--- src/rtl/cc_ballcontroller_jug2_if.sv ---
// Player-2 ball controller bus: player-1 handshake, button, side comparator and shift-register controls.
interface cc_ballcontroller_jug2_if #(
    parameter int BALLCONTROL_DATAWIDTH = 8
);
    logic                             CC_BALLCONTROL_handoff_InHigh;
    logic                             CC_BALLCONTROL_hit_InLow;
    logic                             CC_BALLCONTROL_izquierda_InLow;
    logic                             CC_BALLCONTROL_derecha_InLow;
    logic [1:0]                       CC_BALLCONTROL_shiftselection_OutBUS;
    logic [BALLCONTROL_DATAWIDTH-1:0] CC_BALLCONTROL_load_OutBUS;
    logic                             CC_BALLCONTROL_handoff_OutHigh;
    logic                             CC_BALLCONTROL_point_OutHigh;
    logic [2:0]                       CC_BALLCONTROL_state_OutBUS;

    // Controller side: drives the shift register, watches comparator and button.
    modport master (
        input  CC_BALLCONTROL_handoff_InHigh,
        input  CC_BALLCONTROL_hit_InLow,
        input  CC_BALLCONTROL_izquierda_InLow,
        input  CC_BALLCONTROL_derecha_InLow,
        output CC_BALLCONTROL_shiftselection_OutBUS,
        output CC_BALLCONTROL_load_OutBUS,
        output CC_BALLCONTROL_handoff_OutHigh,
        output CC_BALLCONTROL_point_OutHigh,
        output CC_BALLCONTROL_state_OutBUS
    );

    modport slave (
        output CC_BALLCONTROL_handoff_InHigh,
        output CC_BALLCONTROL_hit_InLow,
        output CC_BALLCONTROL_izquierda_InLow,
        output CC_BALLCONTROL_derecha_InLow,
        input  CC_BALLCONTROL_shiftselection_OutBUS,
        input  CC_BALLCONTROL_load_OutBUS,
        input  CC_BALLCONTROL_handoff_OutHigh,
        input  CC_BALLCONTROL_point_OutHigh,
        input  CC_BALLCONTROL_state_OutBUS
    );
endinterface

--- src/rtl/cc_ballcontroller_jug2.sv ---
// Player-2 ball sequencer: serves the ball toward bit 0, opens a hit window, returns it or scores a miss.
// state       | meaning
// IDLE        | ball on player-1 side, waiting for handoff
// LOAD        | load ball at bit 3
// MOVE_RIGHT  | step ball toward the paddle each tick
// WAIT_HIT    | ball at bit 0, hit window open
// MOVE_LEFT   | step ball back toward player 1 each tick
// CLEAR       | empty this half, pulse handoff or point
module cc_ballcontroller_jug2 #(
    parameter int BALLCONTROL_DATAWIDTH = 8,
    parameter int BALLCONTROL_TICKDIV   = 25000000,
    parameter int BALLCONTROL_HITWINDOW = 2
) (
    input  logic                     CC_BALLCONTROL_CLOCK_50,
    input  logic                     CC_BALLCONTROL_RESET_InHigh,
    cc_ballcontroller_jug2_if.master bus
);

    localparam int TICKW = $clog2(BALLCONTROL_TICKDIV);
    localparam int WINW  = $clog2(BALLCONTROL_HITWINDOW + 1);
    localparam logic [TICKW-1:0] TICK_LAST = TICKW'(BALLCONTROL_TICKDIV - 1);
    localparam logic [WINW-1:0]  WIN_LAST  = WINW'(BALLCONTROL_HITWINDOW - 1);
    localparam logic [BALLCONTROL_DATAWIDTH-1:0] BALL_SERVE = BALLCONTROL_DATAWIDTH'(8);

    typedef enum logic [2:0] {
        ST_IDLE       = 3'd0,
        ST_LOAD       = 3'd1,
        ST_MOVE_RIGHT = 3'd2,
        ST_WAIT_HIT   = 3'd3,
        ST_MOVE_LEFT  = 3'd4,
        ST_CLEAR      = 3'd5
    } state_t;

    state_t                           r_state, w_state_next;
    logic [TICKW-1:0]                 r_tick_cnt, w_tick_cnt_next;
    logic [WINW-1:0]                  r_win_cnt, w_win_cnt_next;
    logic [1:0]                       r_shiftsel, w_shiftsel_next;
    logic [BALLCONTROL_DATAWIDTH-1:0] r_load, w_load_next;
    logic                             r_handoff_out, w_handoff_out_next;
    logic                             r_point, w_point_next;
    logic                             r_hit_meta, r_hit_sync, r_hit_prev;
    logic                             w_hit, w_tick;
    logic [TICKW-1:0]                 w_tick_inc;

    assign w_hit      = r_hit_prev & ~r_hit_sync;
    assign w_tick     = (r_tick_cnt == TICK_LAST);
    assign w_tick_inc = w_tick ? '0 : r_tick_cnt + 1'b1;

    always_ff @(posedge CC_BALLCONTROL_CLOCK_50 or posedge CC_BALLCONTROL_RESET_InHigh) begin
        if (CC_BALLCONTROL_RESET_InHigh) begin
            r_state       <= ST_IDLE;
            r_tick_cnt    <= '0;
            r_win_cnt     <= '0;
            r_shiftsel    <= 2'b00;
            r_load        <= '0;
            r_handoff_out <= 1'b0;
            r_point       <= 1'b0;
            r_hit_meta    <= 1'b1;
            r_hit_sync    <= 1'b1;
            r_hit_prev    <= 1'b1;
        end else begin
            r_state       <= w_state_next;
            r_tick_cnt    <= w_tick_cnt_next;
            r_win_cnt     <= w_win_cnt_next;
            r_shiftsel    <= w_shiftsel_next;
            r_load        <= w_load_next;
            r_handoff_out <= w_handoff_out_next;
            r_point       <= w_point_next;
            r_hit_meta    <= bus.CC_BALLCONTROL_hit_InLow;
            r_hit_sync    <= r_hit_meta;
            r_hit_prev    <= r_hit_sync;
        end
    end

    // Outputs are computed for the state being entered so the registers line up with it.
    always_comb begin
        w_state_next       = r_state;
        w_tick_cnt_next    = '0;
        w_win_cnt_next     = r_win_cnt;
        w_shiftsel_next    = 2'b00;
        w_load_next        = '0;
        w_handoff_out_next = 1'b0;
        w_point_next       = 1'b0;
        case (r_state)
            ST_IDLE: begin
                if (bus.CC_BALLCONTROL_handoff_InHigh) begin
                    w_state_next    = ST_LOAD;
                    w_shiftsel_next = 2'b11;
                    w_load_next     = BALL_SERVE;
                end
            end
            ST_LOAD: w_state_next = ST_MOVE_RIGHT;
            ST_MOVE_RIGHT: begin
                w_tick_cnt_next = w_tick_inc;
                if (w_tick) begin
                    if (!bus.CC_BALLCONTROL_derecha_InLow) begin
                        w_state_next   = ST_WAIT_HIT;
                        w_win_cnt_next = '0;
                    end else begin
                        w_shiftsel_next = 2'b10;
                    end
                end
            end
            ST_WAIT_HIT: begin
                // A hit takes priority over window expiry in the same cycle.
                if (w_hit) begin
                    w_state_next = ST_MOVE_LEFT;
                end else begin
                    w_tick_cnt_next = w_tick_inc;
                    if (w_tick) begin
                        if (r_win_cnt == WIN_LAST) begin
                            w_state_next    = ST_CLEAR;
                            w_shiftsel_next = 2'b11;
                            w_point_next    = 1'b1;
                        end else begin
                            w_win_cnt_next = r_win_cnt + 1'b1;
                        end
                    end
                end
            end
            ST_MOVE_LEFT: begin
                w_tick_cnt_next = w_tick_inc;
                if (w_tick) begin
                    if (!bus.CC_BALLCONTROL_izquierda_InLow) begin
                        w_state_next       = ST_CLEAR;
                        w_shiftsel_next    = 2'b11;
                        w_handoff_out_next = 1'b1;
                    end else begin
                        w_shiftsel_next = 2'b01;
                    end
                end
            end
            ST_CLEAR: w_state_next = ST_IDLE;
            default:  w_state_next = ST_IDLE;
        endcase
    end

    assign bus.CC_BALLCONTROL_shiftselection_OutBUS = r_shiftsel;
    assign bus.CC_BALLCONTROL_load_OutBUS           = r_load;
    assign bus.CC_BALLCONTROL_handoff_OutHigh       = r_handoff_out;
    assign bus.CC_BALLCONTROL_point_OutHigh         = r_point;
    assign bus.CC_BALLCONTROL_state_OutBUS          = r_state;

endmodule
--- src/flat_wrapper.sv ---
// flat-port wrapper written by rule: the top's interface ports become plain ports
module cc_ballcontroller_jug2_flat 
#(
    parameter int BALLCONTROL_DATAWIDTH = 8,
    parameter int BALLCONTROL_TICKDIV   = 25000000,
    parameter int BALLCONTROL_HITWINDOW = 2
)
  (CC_BALLCONTROL_CLOCK_50, CC_BALLCONTROL_RESET_InHigh, bus_CC_BALLCONTROL_handoff_InHigh, bus_CC_BALLCONTROL_hit_InLow, bus_CC_BALLCONTROL_izquierda_InLow, bus_CC_BALLCONTROL_derecha_InLow, bus_CC_BALLCONTROL_shiftselection_OutBUS, bus_CC_BALLCONTROL_load_OutBUS, bus_CC_BALLCONTROL_handoff_OutHigh, bus_CC_BALLCONTROL_point_OutHigh, bus_CC_BALLCONTROL_state_OutBUS);
  cc_ballcontroller_jug2_if #(.BALLCONTROL_DATAWIDTH(BALLCONTROL_DATAWIDTH)) bus_i ();
  input  logic CC_BALLCONTROL_CLOCK_50;
  input  logic CC_BALLCONTROL_RESET_InHigh;
  input wire logic [$bits(bus_i.CC_BALLCONTROL_handoff_InHigh)-1:0] bus_CC_BALLCONTROL_handoff_InHigh;
  input wire logic [$bits(bus_i.CC_BALLCONTROL_hit_InLow)-1:0] bus_CC_BALLCONTROL_hit_InLow;
  input wire logic [$bits(bus_i.CC_BALLCONTROL_izquierda_InLow)-1:0] bus_CC_BALLCONTROL_izquierda_InLow;
  input wire logic [$bits(bus_i.CC_BALLCONTROL_derecha_InLow)-1:0] bus_CC_BALLCONTROL_derecha_InLow;
  output wire logic [$bits(bus_i.CC_BALLCONTROL_shiftselection_OutBUS)-1:0] bus_CC_BALLCONTROL_shiftselection_OutBUS;
  output wire logic [$bits(bus_i.CC_BALLCONTROL_load_OutBUS)-1:0] bus_CC_BALLCONTROL_load_OutBUS;
  output wire logic [$bits(bus_i.CC_BALLCONTROL_handoff_OutHigh)-1:0] bus_CC_BALLCONTROL_handoff_OutHigh;
  output wire logic [$bits(bus_i.CC_BALLCONTROL_point_OutHigh)-1:0] bus_CC_BALLCONTROL_point_OutHigh;
  output wire logic [$bits(bus_i.CC_BALLCONTROL_state_OutBUS)-1:0] bus_CC_BALLCONTROL_state_OutBUS;
  assign bus_i.CC_BALLCONTROL_handoff_InHigh = bus_CC_BALLCONTROL_handoff_InHigh;
  assign bus_i.CC_BALLCONTROL_hit_InLow = bus_CC_BALLCONTROL_hit_InLow;
  assign bus_i.CC_BALLCONTROL_izquierda_InLow = bus_CC_BALLCONTROL_izquierda_InLow;
  assign bus_i.CC_BALLCONTROL_derecha_InLow = bus_CC_BALLCONTROL_derecha_InLow;
  assign bus_CC_BALLCONTROL_shiftselection_OutBUS = bus_i.CC_BALLCONTROL_shiftselection_OutBUS;
  assign bus_CC_BALLCONTROL_load_OutBUS = bus_i.CC_BALLCONTROL_load_OutBUS;
  assign bus_CC_BALLCONTROL_handoff_OutHigh = bus_i.CC_BALLCONTROL_handoff_OutHigh;
  assign bus_CC_BALLCONTROL_point_OutHigh = bus_i.CC_BALLCONTROL_point_OutHigh;
  assign bus_CC_BALLCONTROL_state_OutBUS = bus_i.CC_BALLCONTROL_state_OutBUS;
  cc_ballcontroller_jug2 #(.BALLCONTROL_DATAWIDTH(BALLCONTROL_DATAWIDTH), .BALLCONTROL_TICKDIV(BALLCONTROL_TICKDIV), .BALLCONTROL_HITWINDOW(BALLCONTROL_HITWINDOW)) u_core (.CC_BALLCONTROL_CLOCK_50(CC_BALLCONTROL_CLOCK_50), .CC_BALLCONTROL_RESET_InHigh(CC_BALLCONTROL_RESET_InHigh), .bus(bus_i));
endmodule
--- config.mk ---
export PLATFORM = asap7
export DESIGN_NAME = cc_ballcontroller_jug2_flat
export DESIGN_NICKNAME = d
export VERILOG_FILES = /design/src/rtl/cc_ballcontroller_jug2_if.sv /design/src/rtl/cc_ballcontroller_jug2.sv /design/src/flat_wrapper.sv
export SDC_FILE = /design/constraint.sdc
export NUM_CORES = 1
export LEC_CHECK = 0
export BUFFER_PORTS_ARGS = -buffer_cell BUFx2_ASAP7_75t_R
export CAP_MARGIN = 25
export CORE_AREA = 1 1 9.9 6.6
export CORNER = TC
export CTS_CLUSTER_DIAMETER = 50
export DETAILED_ROUTE_END_ITERATION = 12
export DIE_AREA = 0 0 10.9 7.6
export HOLD_SLACK_MARGIN = 8.0
export PLACE_DENSITY = 0.89
export SYNTH_ARGS = -nofsm -noshare
export SYNTH_HDL_FRONTEND = slang
export SYNTH_SLANG_ARGS = --single-unit
--- constraint.sdc ---
# times in ps, capacitances in fF
create_clock -name CC_BALLCONTROL_CLOCK_50 -period 965 [get_ports CC_BALLCONTROL_CLOCK_50]
set_clock_uncertainty 5 [all_clocks]
set_input_delay 48.25 -clock CC_BALLCONTROL_CLOCK_50 [delete_from_list [all_inputs] [get_ports CC_BALLCONTROL_CLOCK_50]]
set_output_delay 48.25 -clock CC_BALLCONTROL_CLOCK_50 [all_outputs]
set_load 5 [all_outputs]
Yosys cells after proc, flatten, opt, wreduce, memory -nomap -nowiden
Index checks and enable logic that the tools add are counted.
- multiplexer cells: 36
- reduce and logical (&&, ||, !) cells: 5
- eq/ne operators: 16
- bitwise logic cells: 2
- $add $sub $neg: 2
- operators by type and width (cell ; number):
    25-bit 2-to-1 mux ; 2
    25-bit case mux with 2 select lines ; 1
    2-bit 2-to-1 mux ; 13
    25-bit by 1-bit adder with 25-bit output, second input constant ; 1
    25-bit == test, second input constant ; 1
    3-bit 2-to-1 mux ; 8
    3-bit case mux with 5 select lines ; 1
    2-bit != test, second input constant ; 5
    8-bit 2-to-1 mux ; 1
    2-bit case mux with 4 select lines ; 1
    1-bit 2-to-1 mux ; 7
    7-bit AND reduction ; 1
    3-bit by 2-bit == test with 1-bit output, second input constant ; 2
    2-bit by 1-bit != test with 1-bit output, second input constant ; 3
    3-bit by 1-bit != test with 1-bit output, second input constant ; 2
    6-bit AND reduction ; 1
    4-bit 2-to-1 mux ; 1
    2-bit case mux with 2 select lines ; 1
    3-bit by 1-bit == test with 1-bit output, second input constant ; 1
    3-bit == test, second input constant ; 1
    3-bit zero test ; 1
    2-bit by 1-bit adder with 2-bit output, second input constant ; 1
    2-bit by 1-bit == test with 1-bit output, second input constant ; 1
    2-bit nonzero test ; 1
    3 further kinds ; 3
- output and inout bits: 15
- flip-flop bits (word level): 45
- bits of input ports: 6
- logic and storage cells: 71

Logic depth before layout (Yosys ltp)
Gate-level depths: netlist (run 1).
- depth after elaboration: 5
- mapped depth: 8
- gate-level depth less buffers: 5

Worst setup path before layout (run 1)
OpenSTA, ideal clock, no wires.
- path kind: register to register
- start: register u_core.r_tick_cnt[0]
- end: register u_core.r_tick_cnt[17]
- required time: 940.1 ps
- library setup time: 19.9 ps
- stages on the path, launching flop included: 8
- clock period less this slack: 324.2 ps
- setup slack: 640.8 ps
- arrival time: 299.3 ps
- cell sequence: DFFASRHQNx1 -> OR5x1 -> BUFx3 -> OR4x1 -> BUFx6f -> OR5x1 -> NAND2x1 -> AND3x2
- word-level cells in the longest chain between the ends: 4
- elaborated cells on any way between the ends: 5
- classes of those cells: 1 x add/sub; 1 x eq/ne; 3 x mux
- ends and longest elaborated chain (element ; line ; RTL):
    start: declaration ; cc_ballcontroller_jug2.sv:35 ; logic [TICKW-1:0] r_tick_cnt, w_tick_cnt_next;
    start signal: assignment ; cc_ballcontroller_jug2.sv:63 ; r_tick_cnt <= w_tick_cnt_next;
    25-bit by 1-bit adder with 25-bit output / 25-bit == test (equally long branches) ; cc_ballcontroller_jug2.sv:47, cc_ballcontroller_jug2.sv:46 ;
    25-bit 2-to-1 mux * ; cc_ballcontroller_jug2.sv:47 ; assign w_tick_inc = w_tick ? '0 : r_tick_cnt + 1'b1;
    25-bit 2-to-1 mux ; cc_ballcontroller_jug2.sv:106 ; if (w_hit) begin
    25-bit case mux with 2 select lines * ; cc_ballcontroller_jug2.sv:84 ; case (r_state)
    named net u_core.w_tick_cnt_next[17] ; cc_ballcontroller_jug2.sv:35 ;
The timed path passes the listed nets; every way through them passes the cells marked *.
A chain may end at the register's enable or synchronous reset.

Final worst setup path (run 1)
- start: register u_core.r_tick_cnt[0]
- end: register u_core.r_tick_cnt[19]
The elaborated chain is that of the path after synthesis.

==> results of run 1 <==
==> layout by cell type (no fill, tap or decap), types with 2 or more instances in the layout <==
cell         synthesis  layout
AND3x1              21      21
NOR2x1               6       6
TIELOx1              1       7
AOI21x1              2       2
AND4x1               5       5
XOR2x2               5       5
AND5x1               2       2
NAND2x1             17      17
OA21x2               2       2
OA211x2              4       4
AND2x2               9       9
OR2x2                9       9
OR4x1                3       3
AO21x1               8       8
OR3x1               15      15
OAI21x1              5       5
DFFASRHQNx1         38      38
TIEHIx1              1      38
INVx3                0       2
BUFx2               12      20
OR5x1                2       2
INVx1               19      19
==> worst max-delay path, stage by stage (launching register included) <==
cell         delay [ps]
DFFASRHQNx1          81
OR5x1                70
OR4x1                76
OR4x1                59
XOR2x2               38
AND2x2               19
==> metrics by stage <==
| stage | utilization, % | hold slack [ps] | setup WS (ps) |
|---|---|---|---|
| 2_1_floorplan | - | 32.9 | 641 |
| 3_3_place_gp | 65.1 | 43.7 | 601 |
| 3_5_place_dp | 65.1 | 43.3 | 593 |
| 4_1_cts | 66.8 | 16.3 | 585 |
| 5_1_grt | 67.2 | 13.8 | 590 |
| 6_report | 67.2 | 18.2 | 598 |
==> flip-flops by register name, indices dropped and copies added, names as in the netlist <==
name and flops:
u_core.r_hit_meta 1, u_core.r_tick_cnt 25, u_core.r_win_cnt 2, u_core.bus.CC_BALLCONTROL_load_OutBUS 1, u_core.r_hit_prev 1, u_core.bus.CC_BALLCONTROL_handoff_OutHigh 1
u_core.bus.CC_BALLCONTROL_point_OutHigh 1, u_core.bus.CC_BALLCONTROL_shiftselection_OutBUS 2, u_core.r_hit_sync 1, u_core.bus.CC_BALLCONTROL_state_OutBUS 3
==> cell type report <==
type | count | area [um2]
Inverter | 19 | 0.831
Clock buffer | 6 | 0.539
Multi-Input combinational cell | 120 | 11.7
Fill cell | 244 | 15.7
Clock inverter | 2 | 0.146
Timing Repair Buffer | 17 | 1.39
Tap cell | 40 | 1.17
Tie cell | 45 | 1.97
Sequential cell | 38 | 14.4
==> synthesized netlist by cell type, types with 2 or more instances <==
library cell  count
AOI21x1           2
BUFx2            12
OAI21x1           5
DFFASRHQNx1      38
AND5x1            2
AND2x2            9
XOR2x2            5
OR5x1             2
OR2x2             9
AND4x1            5
OR3x1            15
OR4x1             3
OA211x2           4
INVx1            19
AND3x1           21
NAND2x1          17
AO21x1            8
OA21x2            2
NOR2x1            6
==> report_power, final <==
group          internal [mW]  switching [mW]
Combinational         0.0194          0.0269
Sequential            0.0353         0.00507
Clock                0.00959          0.0155
Total                 0.0642          0.0475
==> kinds of logic (layout without fill, tap and decap cells) <==
group	after synthesis	count (layout)	synth area share [%]
XOR/XNOR	6	6	3.42
other	2	45	0.311
AO/OA/AOI/OAI	22	22	8.19
flip-flops	38	38	51.2
AND/OR/NAND/NOR	92	92	30.0
buffers and inverters	33	44	6.89
==> per-layer routing <==
layer  wire (um)  vias to the layer above  share of wire (%)  GRT usage [%]
M7             0                        -                  0              0
M6             0                        0                  0              0
M5            11                        0                2.6           2.02
M4            44                       18                 10           2.39
M3           199                      108                 46           12.0
M2           176                      983                 41           17.0
M1             -                      699                  -              -
==> final timing paths <==
kind | cells after the start | startpoint | endpoint
worst max-delay path | 5 | u_core.r_tick_cnt[0]$_DFF_PP0_ | u_core.r_tick_cnt[19]$_DFF_PP0_
worst min-delay path | 3 | bus_CC_BALLCONTROL_hit_InLow | u_core.r_hit_meta$_DFF_PP1_
worst max register to register | 5 | u_core.r_tick_cnt[0]$_DFF_PP0_ | u_core.r_tick_cnt[19]$_DFF_PP0_
worst min register to register | 1 | u_core.r_hit_meta$_DFF_PP1_ | u_core.r_hit_sync$_DFF_PP1_
max in group asynchronous | 3 | CC_BALLCONTROL_RESET_InHigh | u_core.r_hit_meta$_DFF_PP1_
min in group asynchronous | 3 | CC_BALLCONTROL_RESET_InHigh | u_core.bus.CC_BALLCONTROL_shiftselection_OutBUS[1]$_DFF_PP0_
==> impl_metrics.json, run 1 <==
{
  "gr-total-overflow": 0,
  "yosysWarnings": 1,
  "final_antenna_net_count": 0,
  "final_cells": 287,
  "path_class": "flop to flop",
  "die_h_um": 7.60,
  "cap_violations": 0,
  "htree_levels": 2,
  "rows": 20,
  "worst_setup_path_end_kind": "flop",
  "rsz0062_at_grt": "false",
  "vias": 1808,
  "placed_area_um2": 31.1,
  "fmax_ghz": 2.73,
  "grt.total_usage_pct": 6.75,
  "final_max_slew_viol_count": 0,
  "synth_ff_type": "DFFASRHQNx1",
  "synth_cells": 193,
  "synth_area_leader_cell": "DFFASRHQNx1",
  "clk-insertion-delay-late_ps": 55,
  "postCtsResizedCells": 0,
  "static-leakage-power_nw": 20.5,
  "dp.cells": 276,
  "yosys-top-cells-area": "DFFASRHQNx1, AND3x1, NAND2x1",
  "dp_hpwl_um": 325,
  "cts-root-buf": "BUFx2",
  "core_area_um2": 47.8,
  "async_flop_share_pct": 100,
  "hold_path_class": "input port to flop",
  "syn_area_um2": 28.1,
  "clkTransAtPathRegs_ps": 35,
  "place_congestion": 0.542,
  "design_area_um2": 32.1,
  "grt_pass1_wl_um": 735,
  "pin_count": 21,
  "cp.arrival_ps": 399,
  "cts_hold_buf": 2,
  "fin_crit_sh_pct": 38.0,
  "syn-mean-instance-area_um2": 0.146,
  "cp.required_ps": 998,
  "io_buffers": 13,
  "cts_buffers": 5,
  "synth_seq_cells": 38,
  "reg2reg_slack_ps": 598,
  "vdd_drop_max_uv": 1890,
  "hold_viol": 0,
  "crit_path_start_kind": "flop",
  "syn2layout_area_growth_pct": 14.3,
  "avgViaCountPerCell": 6.30,
  "clock_sinks": 38,
  "grt_max_degree": 39,
  "grt_pass1_vias": 1639,
  "setup_violations": 0,
  "final.min_clock_period_ps": 367,
  "first_pass_iters": 3,
  "cts_tree": "done",
  "initial_core_util_pct": 58.8,
  "synth_cell_types": 28,
  "drive_gt1_share_pct": 22.7,
  "max_slew_margin_pct": 64.2,
  "powerDensity_nw_per_um2": 3480,
  "clock_path_buffers": 2,
  "synth.top_cell.area_share_pct": 51.2,
  "finalSetupTns_ps": 0,
  "routed_wl_um": 431,
  "drc": 0,
  "cp_max_fo": 11,
  "postCtsSetupBuffers": 0,
  "outcome": "finished, final reports clean",
  "worst_slew_pin_slew_ps": 115,
  "drtIter0Drc": 42,
  "chipWidth_um": 10.9,
  "synth_seq_area_share_pct": 51.2,
  "total_power_mw": 0.112,
  "diodes": 0,
  "dieArea_um2": 82.8,
  "wl_per_cell_um": 1.50,
  "fin_nets": 252
}
(Power assumes the default switching activity.)
==> run 2: changes to the inputs <==
--- a/config.mk
+++ b/config.mk
@@ -7,13 +7,13 @@
 export LEC_CHECK = 0
 export BUFFER_PORTS_ARGS = -buffer_cell BUFx2_ASAP7_75t_R
 export CAP_MARGIN = 25
-export CORE_AREA = 1 1 9.9 6.6
+export CORE_AREA = 1 1 10.6 7
 export CORNER = TC
 export CTS_CLUSTER_DIAMETER = 50
 export DETAILED_ROUTE_END_ITERATION = 12
-export DIE_AREA = 0 0 10.9 7.6
+export DIE_AREA = 0 0 11.6 8
 export HOLD_SLACK_MARGIN = 8.0
-export PLACE_DENSITY = 0.89
+export PLACE_DENSITY = 0.82
 export SYNTH_ARGS = -nofsm -noshare
 export SYNTH_HDL_FRONTEND = slang
 export SYNTH_SLANG_ARGS = --single-unit
==> constraint.sdc (replaced) <==
# times in ps, capacitances in fF
create_clock -name CC_BALLCONTROL_CLOCK_50 -period 300 [get_ports CC_BALLCONTROL_CLOCK_50]
set_clock_uncertainty 5 [all_clocks]
set_input_delay 15 -clock CC_BALLCONTROL_CLOCK_50 [delete_from_list [all_inputs] [get_ports CC_BALLCONTROL_CLOCK_50]]
set_output_delay 15 -clock CC_BALLCONTROL_CLOCK_50 [all_outputs]
set_load 5 [all_outputs]
==> impl_metrics.json, run 2 (synthesis results as in run 1) <==
{
  "outcome": "complete, but fails checks",
  "violations": "negative setup slack",
  "dieArea_um2": 92.8,
  "cts_tree": "done",
  "cap_violations": 0,
  "clock_path_buffers": 2,
  "setup_slack_ps": -10.9,
  "cp_max_fo": 8,
  "layout_common_cells": "DFFASRHQNx1, TIEHIx1, BUFx2, BUFx3, AND3x1",
  "drtIter0Drc": 53,
  "placed_area_um2": 33.4,
  "fmax_ghz": 3.22,
  "hold_path_class": "input port to flop",
  "rows": 21,
  "post-route-util_pct": 65.5,
  "cts_buffers": 5,
  "initial_core_util_pct": 51.9,
  "vdd_drop_max_uv": 5960,
  "clock_sinks": 38,
  "path_class": "flop to flop",
  "setup_violations": 3,
  "whs_ps": 12.1,
  "pin_count": 21,
  "grt_pass1_vias": 1800,
  "regMostFlops": "u_core.r_tick_cnt",
  "static-leakage-power_nw": 26.6,
  "r2r-start": "u_core.r_tick_cnt[4]$_DFF_PP0_",
  "vias": 1969,
  "diodes": 0,
  "gr-total-overflow": 0,
  "final_cells": 325,
  "rsz0062_at_grt": "true",
  "routed_wl_um": 489,
  "fin_crit_sh_pct": 104,
  "clk-insertion-delay-late_ps": 54,
  "drc": 0,
  "finalSetupTns_ps": -24.1,
  "cp.required_ps": 333,
  "largest_reg_flops": 25,
  "final.min_clock_period_ps": 311,
  "powerDensity_nw_per_um2": 10900,
  "syn2layout_area_growth_pct": 26.1,
  "die_h_um": 8,
  "avgViaCountPerCell": 6.06,
  "total_power_mw": 0.387,
  "final_antenna_net_count": 0,
  "place_ws_ps": -7.00,
  "chipWidth_um": 11.6,
  "first_pass_iters": 4,
  "design_area_um2": 35.5,
  "worst_setup_path_end_kind": "flop",
  "worst_slew_pin_slew_ps": 126,
  "fin_nets": 288,
  "dp.cells": 303,
  "hp-start": "bus_CC_BALLCONTROL_izquierda_InLow",
  "crit_path_start_kind": "flop",
  "io_buffers": 13,
  "cp.arrival_ps": 344,
  "wl_per_cell_um": 1.50,
  "grt_max_degree": 39,
  "dp_hpwl_um": 367,
  "htree_levels": 2,
  "core_area_um2": 54.2,
  "grt_pass1_wl_um": 812,
  "max_slew_margin_pct": 60.6,
  "hold_viol": 0,
  "final_max_slew_viol_count": 0,
  "drive_gt1_share_pct": 34.3,
  "place_congestion": 0.527,
  "grt.total_usage_pct": 6.68,
  "clkTransAtPathRegs_ps": 35,
  "crit_start": "u_core.r_tick_cnt[4]$_DFF_PP0_",
  "cts-root-buf": "BUFx2"
}
-- run 2: cell types whose count changed in the layout (fill, tap and decap cells not counted), moves of 2 or more --
cell   previous run  this run
INVx2             0         2
INVx1            19        17
BUFx3             1        29
BUFx2            20        29
INVx3             2         0
-- run 2: power breakdown --
part | leakage (nW) | internal [mW] | switching, mW
Sequential | 5.66 | 0.113 | 0.0102
Combinational | 20.0 | 0.0722 | 0.0983
Clock | 0.955 | 0.0452 | 0.0480
-- run 2: what timing repair did --
item / 4_1_cts / 5_1_grt
pin swaps: 0 / 5
setup buffers: 0 / 4
hold buffers: 10 / 0
hold endpoints to repair: 43 / 0
setup endpoints to repair: 20 / 25
gates cloned: 0 / 0
gates resized for setup: 3 / 1
-- run 2: final cells by class --
cell class	count	area, um2
Timing Repair Buffer	53	4.33
Inverter	19	0.860
Fill cell	285	18.7
Tie cell	45	1.97
Tap cell	42	1.22
Sequential cell	38	14.4
Clock buffer	8	0.816
Multi-Input combinational cell	120	11.9
-- run 2: worst paths after layout --
path	endpoint	slack [ps]	depth (start not counted)
max	u_core.r_tick_cnt[19]$_DFF_PP0_	-11	5
min	u_core.bus.CC_BALLCONTROL_handoff_OutHigh$_DFF_PP0_	12	5
max reg2reg	u_core.r_tick_cnt[19]$_DFF_PP0_	-11	5
min reg2reg	u_core.r_hit_sync$_DFF_PP1_	42	1
max in group asynchronous	u_core.r_hit_prev$_DFF_PP1_	211	5
min in group asynchronous	u_core.r_tick_cnt[21]$_DFF_PP0_	22	5
-- run 2: critical path, stage by stage, from the launching register on --
cell and delay, ps:
DFFASRHQNx1 68, OR5x1 54, OR4x2 60, OR4x1 51, XOR2x2 38, AND2x2 19
-- run 2: routing by layer --
layer / vias up / part of all wire [%] / global-route usage (%) / wire (um)
M7: - / 0 / 0 / 0
M6: 0 / 0 / 0 / 0
M5: 0 / 2.5 / 1.87 / 12
M4: 23 / 11 / 2.31 / 52
M3: 132 / 46 / 11.8 / 227
M2: 1043 / 40 / 17.2 / 196
M1: 771 / - / - / -
==> run 3: changes to the inputs <==
--- a/config.mk
+++ b/config.mk
@@ -5,15 +5,17 @@
 export SDC_FILE = /design/constraint.sdc
 export NUM_CORES = 1
 export LEC_CHECK = 0
+export ABC_AREA = 1
 export BUFFER_PORTS_ARGS = -buffer_cell BUFx2_ASAP7_75t_R
 export CAP_MARGIN = 25
-export CORE_AREA = 1 1 10.6 7
+export CORE_AREA = 1 1 11.7 7.7
 export CORNER = TC
+export CTS_BUF_LIST = BUFx16f_ASAP7_75t_R
 export CTS_CLUSTER_DIAMETER = 50
 export DETAILED_ROUTE_END_ITERATION = 12
-export DIE_AREA = 0 0 11.6 8
+export DIE_AREA = 0 0 12.7 8.7
 export HOLD_SLACK_MARGIN = 8.0
-export PLACE_DENSITY = 0.82
+export PLACE_DENSITY = 0.83
 export SYNTH_ARGS = -nofsm -noshare
 export SYNTH_HDL_FRONTEND = slang
 export SYNTH_SLANG_ARGS = --single-unit
==> impl_metrics.json, run 3 <==
{
  "outcome": "finished, final reports clean",
  "diodes": 0,
  "gr-total-overflow": 0,
  "final_max_slew_viol_count": 0,
  "wl_per_cell_um": 1.52,
  "chipWidth_um": 12.7,
  "cts_tree": "done",
  "grt.total_usage_pct": 7.10,
  "switching_power_mw": 0.0728,
  "layout_common_cells": "INVx1, DFFASRHQNx1, TIEHIx1",
  "clock_sinks": 38,
  "drtIter0Drc": 48,
  "core_area_um2": 68.9,
  "setup_violations": 0,
  "io_buffers": 13,
  "postCtsSetupBuffers": 0,
  "powerDensity_nw_per_um2": 6570,
  "syn_area_um2": 36.2,
  "cts-root-buf": "BUFx16f",
  "syn2layout_area_growth_pct": 19.1,
  "avgViaCountPerCell": 5.94,
  "cap_violations": 0,
  "first_pass_iters": 2,
  "pin_count": 21,
  "cp.required_ps": 316,
  "die_h_um": 8.70,
  "final.min_clock_period_ps": 289,
  "cts_buffers": 5,
  "pwr-share-seq_pct": 31.9,
  "clock_path_buffers": 2,
  "swShare_pct": 25.7,
  "drive_gt1_share_pct": 29.6,
  "htree_levels": 2,
  "wl_m4_um": 59,
  "grt_pass1_wl_um": 1020,
  "m2_length_um": 250,
  "final_common_cell": "INVx1",
  "max_slew_margin_pct": 49.5,
  "regMostFlops": "u_core.r_tick_cnt",
  "drc": 0,
  "comb_power_share_pct": 5.1,
  "crit_chain": "NOR2x2 > NAND2x2 > NOR3x1 > AND2x4 > NOR2x2 > BUFx3 > AND3x2",
  "synth_seq_cells": 38,
  "clk-insertion-delay-late_ps": 41,
  "rsz0062_at_grt": "false",
  "cp_top_family": "simple AND/OR/NAND/NOR gates",
  "initial_core_util_pct": 52.5,
  "path_class": "flop to flop",
  "final_antenna_net_count": 0,
  "fin_nets": 346,
  "largest_reg_flops": 25,
  "setup_slack_ps": 10.7,
  "clkTransAtPathRegs_ps": 10,
  "fin_crit_sh_pct": 96.4,
  "dp_hpwl_um": 479,
  "p_clk_share_pct": 62.9,
  "yosysWarnings": 1,
  "routed_wl_um": 592,
  "synth_cells": 265,
  "synth_cell_types": 31,
  "p_int_mw": 0.210,
  "worst_setup_path_end_kind": "flop",
  "wl_m3_um": 270,
  "cp.arrival_ps": 306,
  "synth_ff_type": "DFFASRHQNx1",
  "worst_slew_pin_slew_ps": 162,
  "placed_area_um2": 40.8,
  "slowest_stage": "DFFASRHQNx1",
  "hold_viol": 0,
  "crit_path_start_kind": "flop",
  "dieArea_um2": 110,
  "place_ws_ps": 9.51,
  "yosys-top-cells-area": "DFFASRHQNx1, NOR2x1, NAND2x1",
  "yosysMostFrequentCell": "INVx1",
  "crit_buf_inv": 1,
  "finalSetupTns_ps": 0,
  "cp_max_fo": 8,
  "synth_area_leader_cell": "DFFASRHQNx1",
  "yosys-top-cells-count": "INVx1, DFFASRHQNx1, NOR2x1",
  "postCtsResizedCells": 0,
  "rows": 24,
  "static-leakage-power_nw": 35.3,
  "grt_max_degree": 17,
  "grt_pass1_vias": 2171,
  "dr.max_layer_used": "M5",
  "place_congestion": 0.518,
  "synth.top_cell.area_share_pct": 39.8,
  "cpMostUsedCell": "NOR2x2",
  "fmax_ghz": 3.46,
  "hold_path_class": "input port to flop",
  "syn-mean-instance-area_um2": 0.137,
  "async_flop_share_pct": 100,
  "vdd_drop_max_uv": 4780,
  "slowest_delay_ps": 71,
  "synth_seq_area_share_pct": 39.8,
  "design_area_um2": 43.1,
  "vias": 2311
}
run 3: cell type report:
type | count | area, um2
clock buffer | 5 | 1.60
multi-input combinational | 168 | 18.6
tie | 45 | 1.97
fill | 329 | 25.8
sequential | 38 | 14.4
clock inverter | 3 | 0.160
inverter | 47 | 2.13
timing repair buffer | 35 | 2.81
tap | 48 | 1.40
run 3: cells by family (layout without fill, tap and decap cells):
group,after synthesis,count (layout),synth area share [%]
XOR/XNOR,1,1,0.443
AO/OA/AOI/OAI,24,24,7.81
buffers and inverters,57,90,8.50
flip-flops,38,38,39.8
other,2,45,0.242
AND/OR/NAND/NOR,143,143,43.2
run 3: what timing repair did:
action / 4_1_cts / 5_1_grt
endpoints found under the setup margin: 0 / 2
hold buffers: 8 / 0
hold endpoints to repair: 15 / 0
run 3: worst paths after layout:
check / startpoint / endpoint / slack [ps] / cells after the start
max in group asynchronous: CC_BALLCONTROL_RESET_InHigh / u_core.r_tick_cnt[10]$_DFF_PP0_ / 178 / 4
min in group asynchronous: CC_BALLCONTROL_RESET_InHigh / u_core.r_tick_cnt[24]$_DFF_PP0_ / 23 / 3
setup / recovery: u_core.r_tick_cnt[0]$_DFF_PP0_ / u_core.r_tick_cnt[11]$_DFF_PP0_ / 11 / 7
hold reg to reg: u_core.r_hit_meta$_DFF_PP1_ / u_core.r_hit_sync$_DFF_PP1_ / 42 / 1
hold / removal: bus_CC_BALLCONTROL_handoff_InHigh / u_core.bus.CC_BALLCONTROL_load_OutBUS[3]$_DFF_PP0_ / 12 / 3
setup reg to reg: u_core.r_tick_cnt[0]$_DFF_PP0_ / u_core.r_tick_cnt[11]$_DFF_PP0_ / 11 / 7
run 3: worst reg2reg max path, stage by stage, from the launching register on:
cell and delay [ps]:
DFFASRHQNx1 71, NOR2x2 30, NAND2x2 25, NOR3x1 24
AND2x4 33, NOR2x2 19, BUFx3 31, AND3x2 33
run 3: per-layer routing:
| layer | vias to the layer above | GRT usage [%] |
|---|---|---|
| M1 | 918 | - |
| M2 | 1263 | 17.5 |
| M3 | 115 | 13.0 |
| M4 | 15 | 2.68 |
| M5 | 0 | 1.66 |
| M6 | 0 | 0 |
| M7 | - | 0 |
run 3: metrics by stage:
stage	power [mW]	hold WS (ps)	instances	util, %
floorplan	0.103	-0.376	308	-
global placement	0.105	15.4	373	59.1
detailed placement	0.105	15.5	373	59.1
CTS	0.284	11.4	389	62.5
global route	0.290	12.6	389	62.5
finish	0.283	11.6	389	62.5
run 3: power groups by stage:
stage	combinational [mW]	clock [mW]	sequential, mW
4_1_cts	0.0143	0.180	0.0905
2_1_floorplan	0.0110	0	0.0920
6_report	0.0146	0.178	0.0904
3_5_place_dp	0.0126	0	0.0920
5_1_grt	0.0156	0.184	0.0904
3_3_place_gp	0.0125	0	0.0920
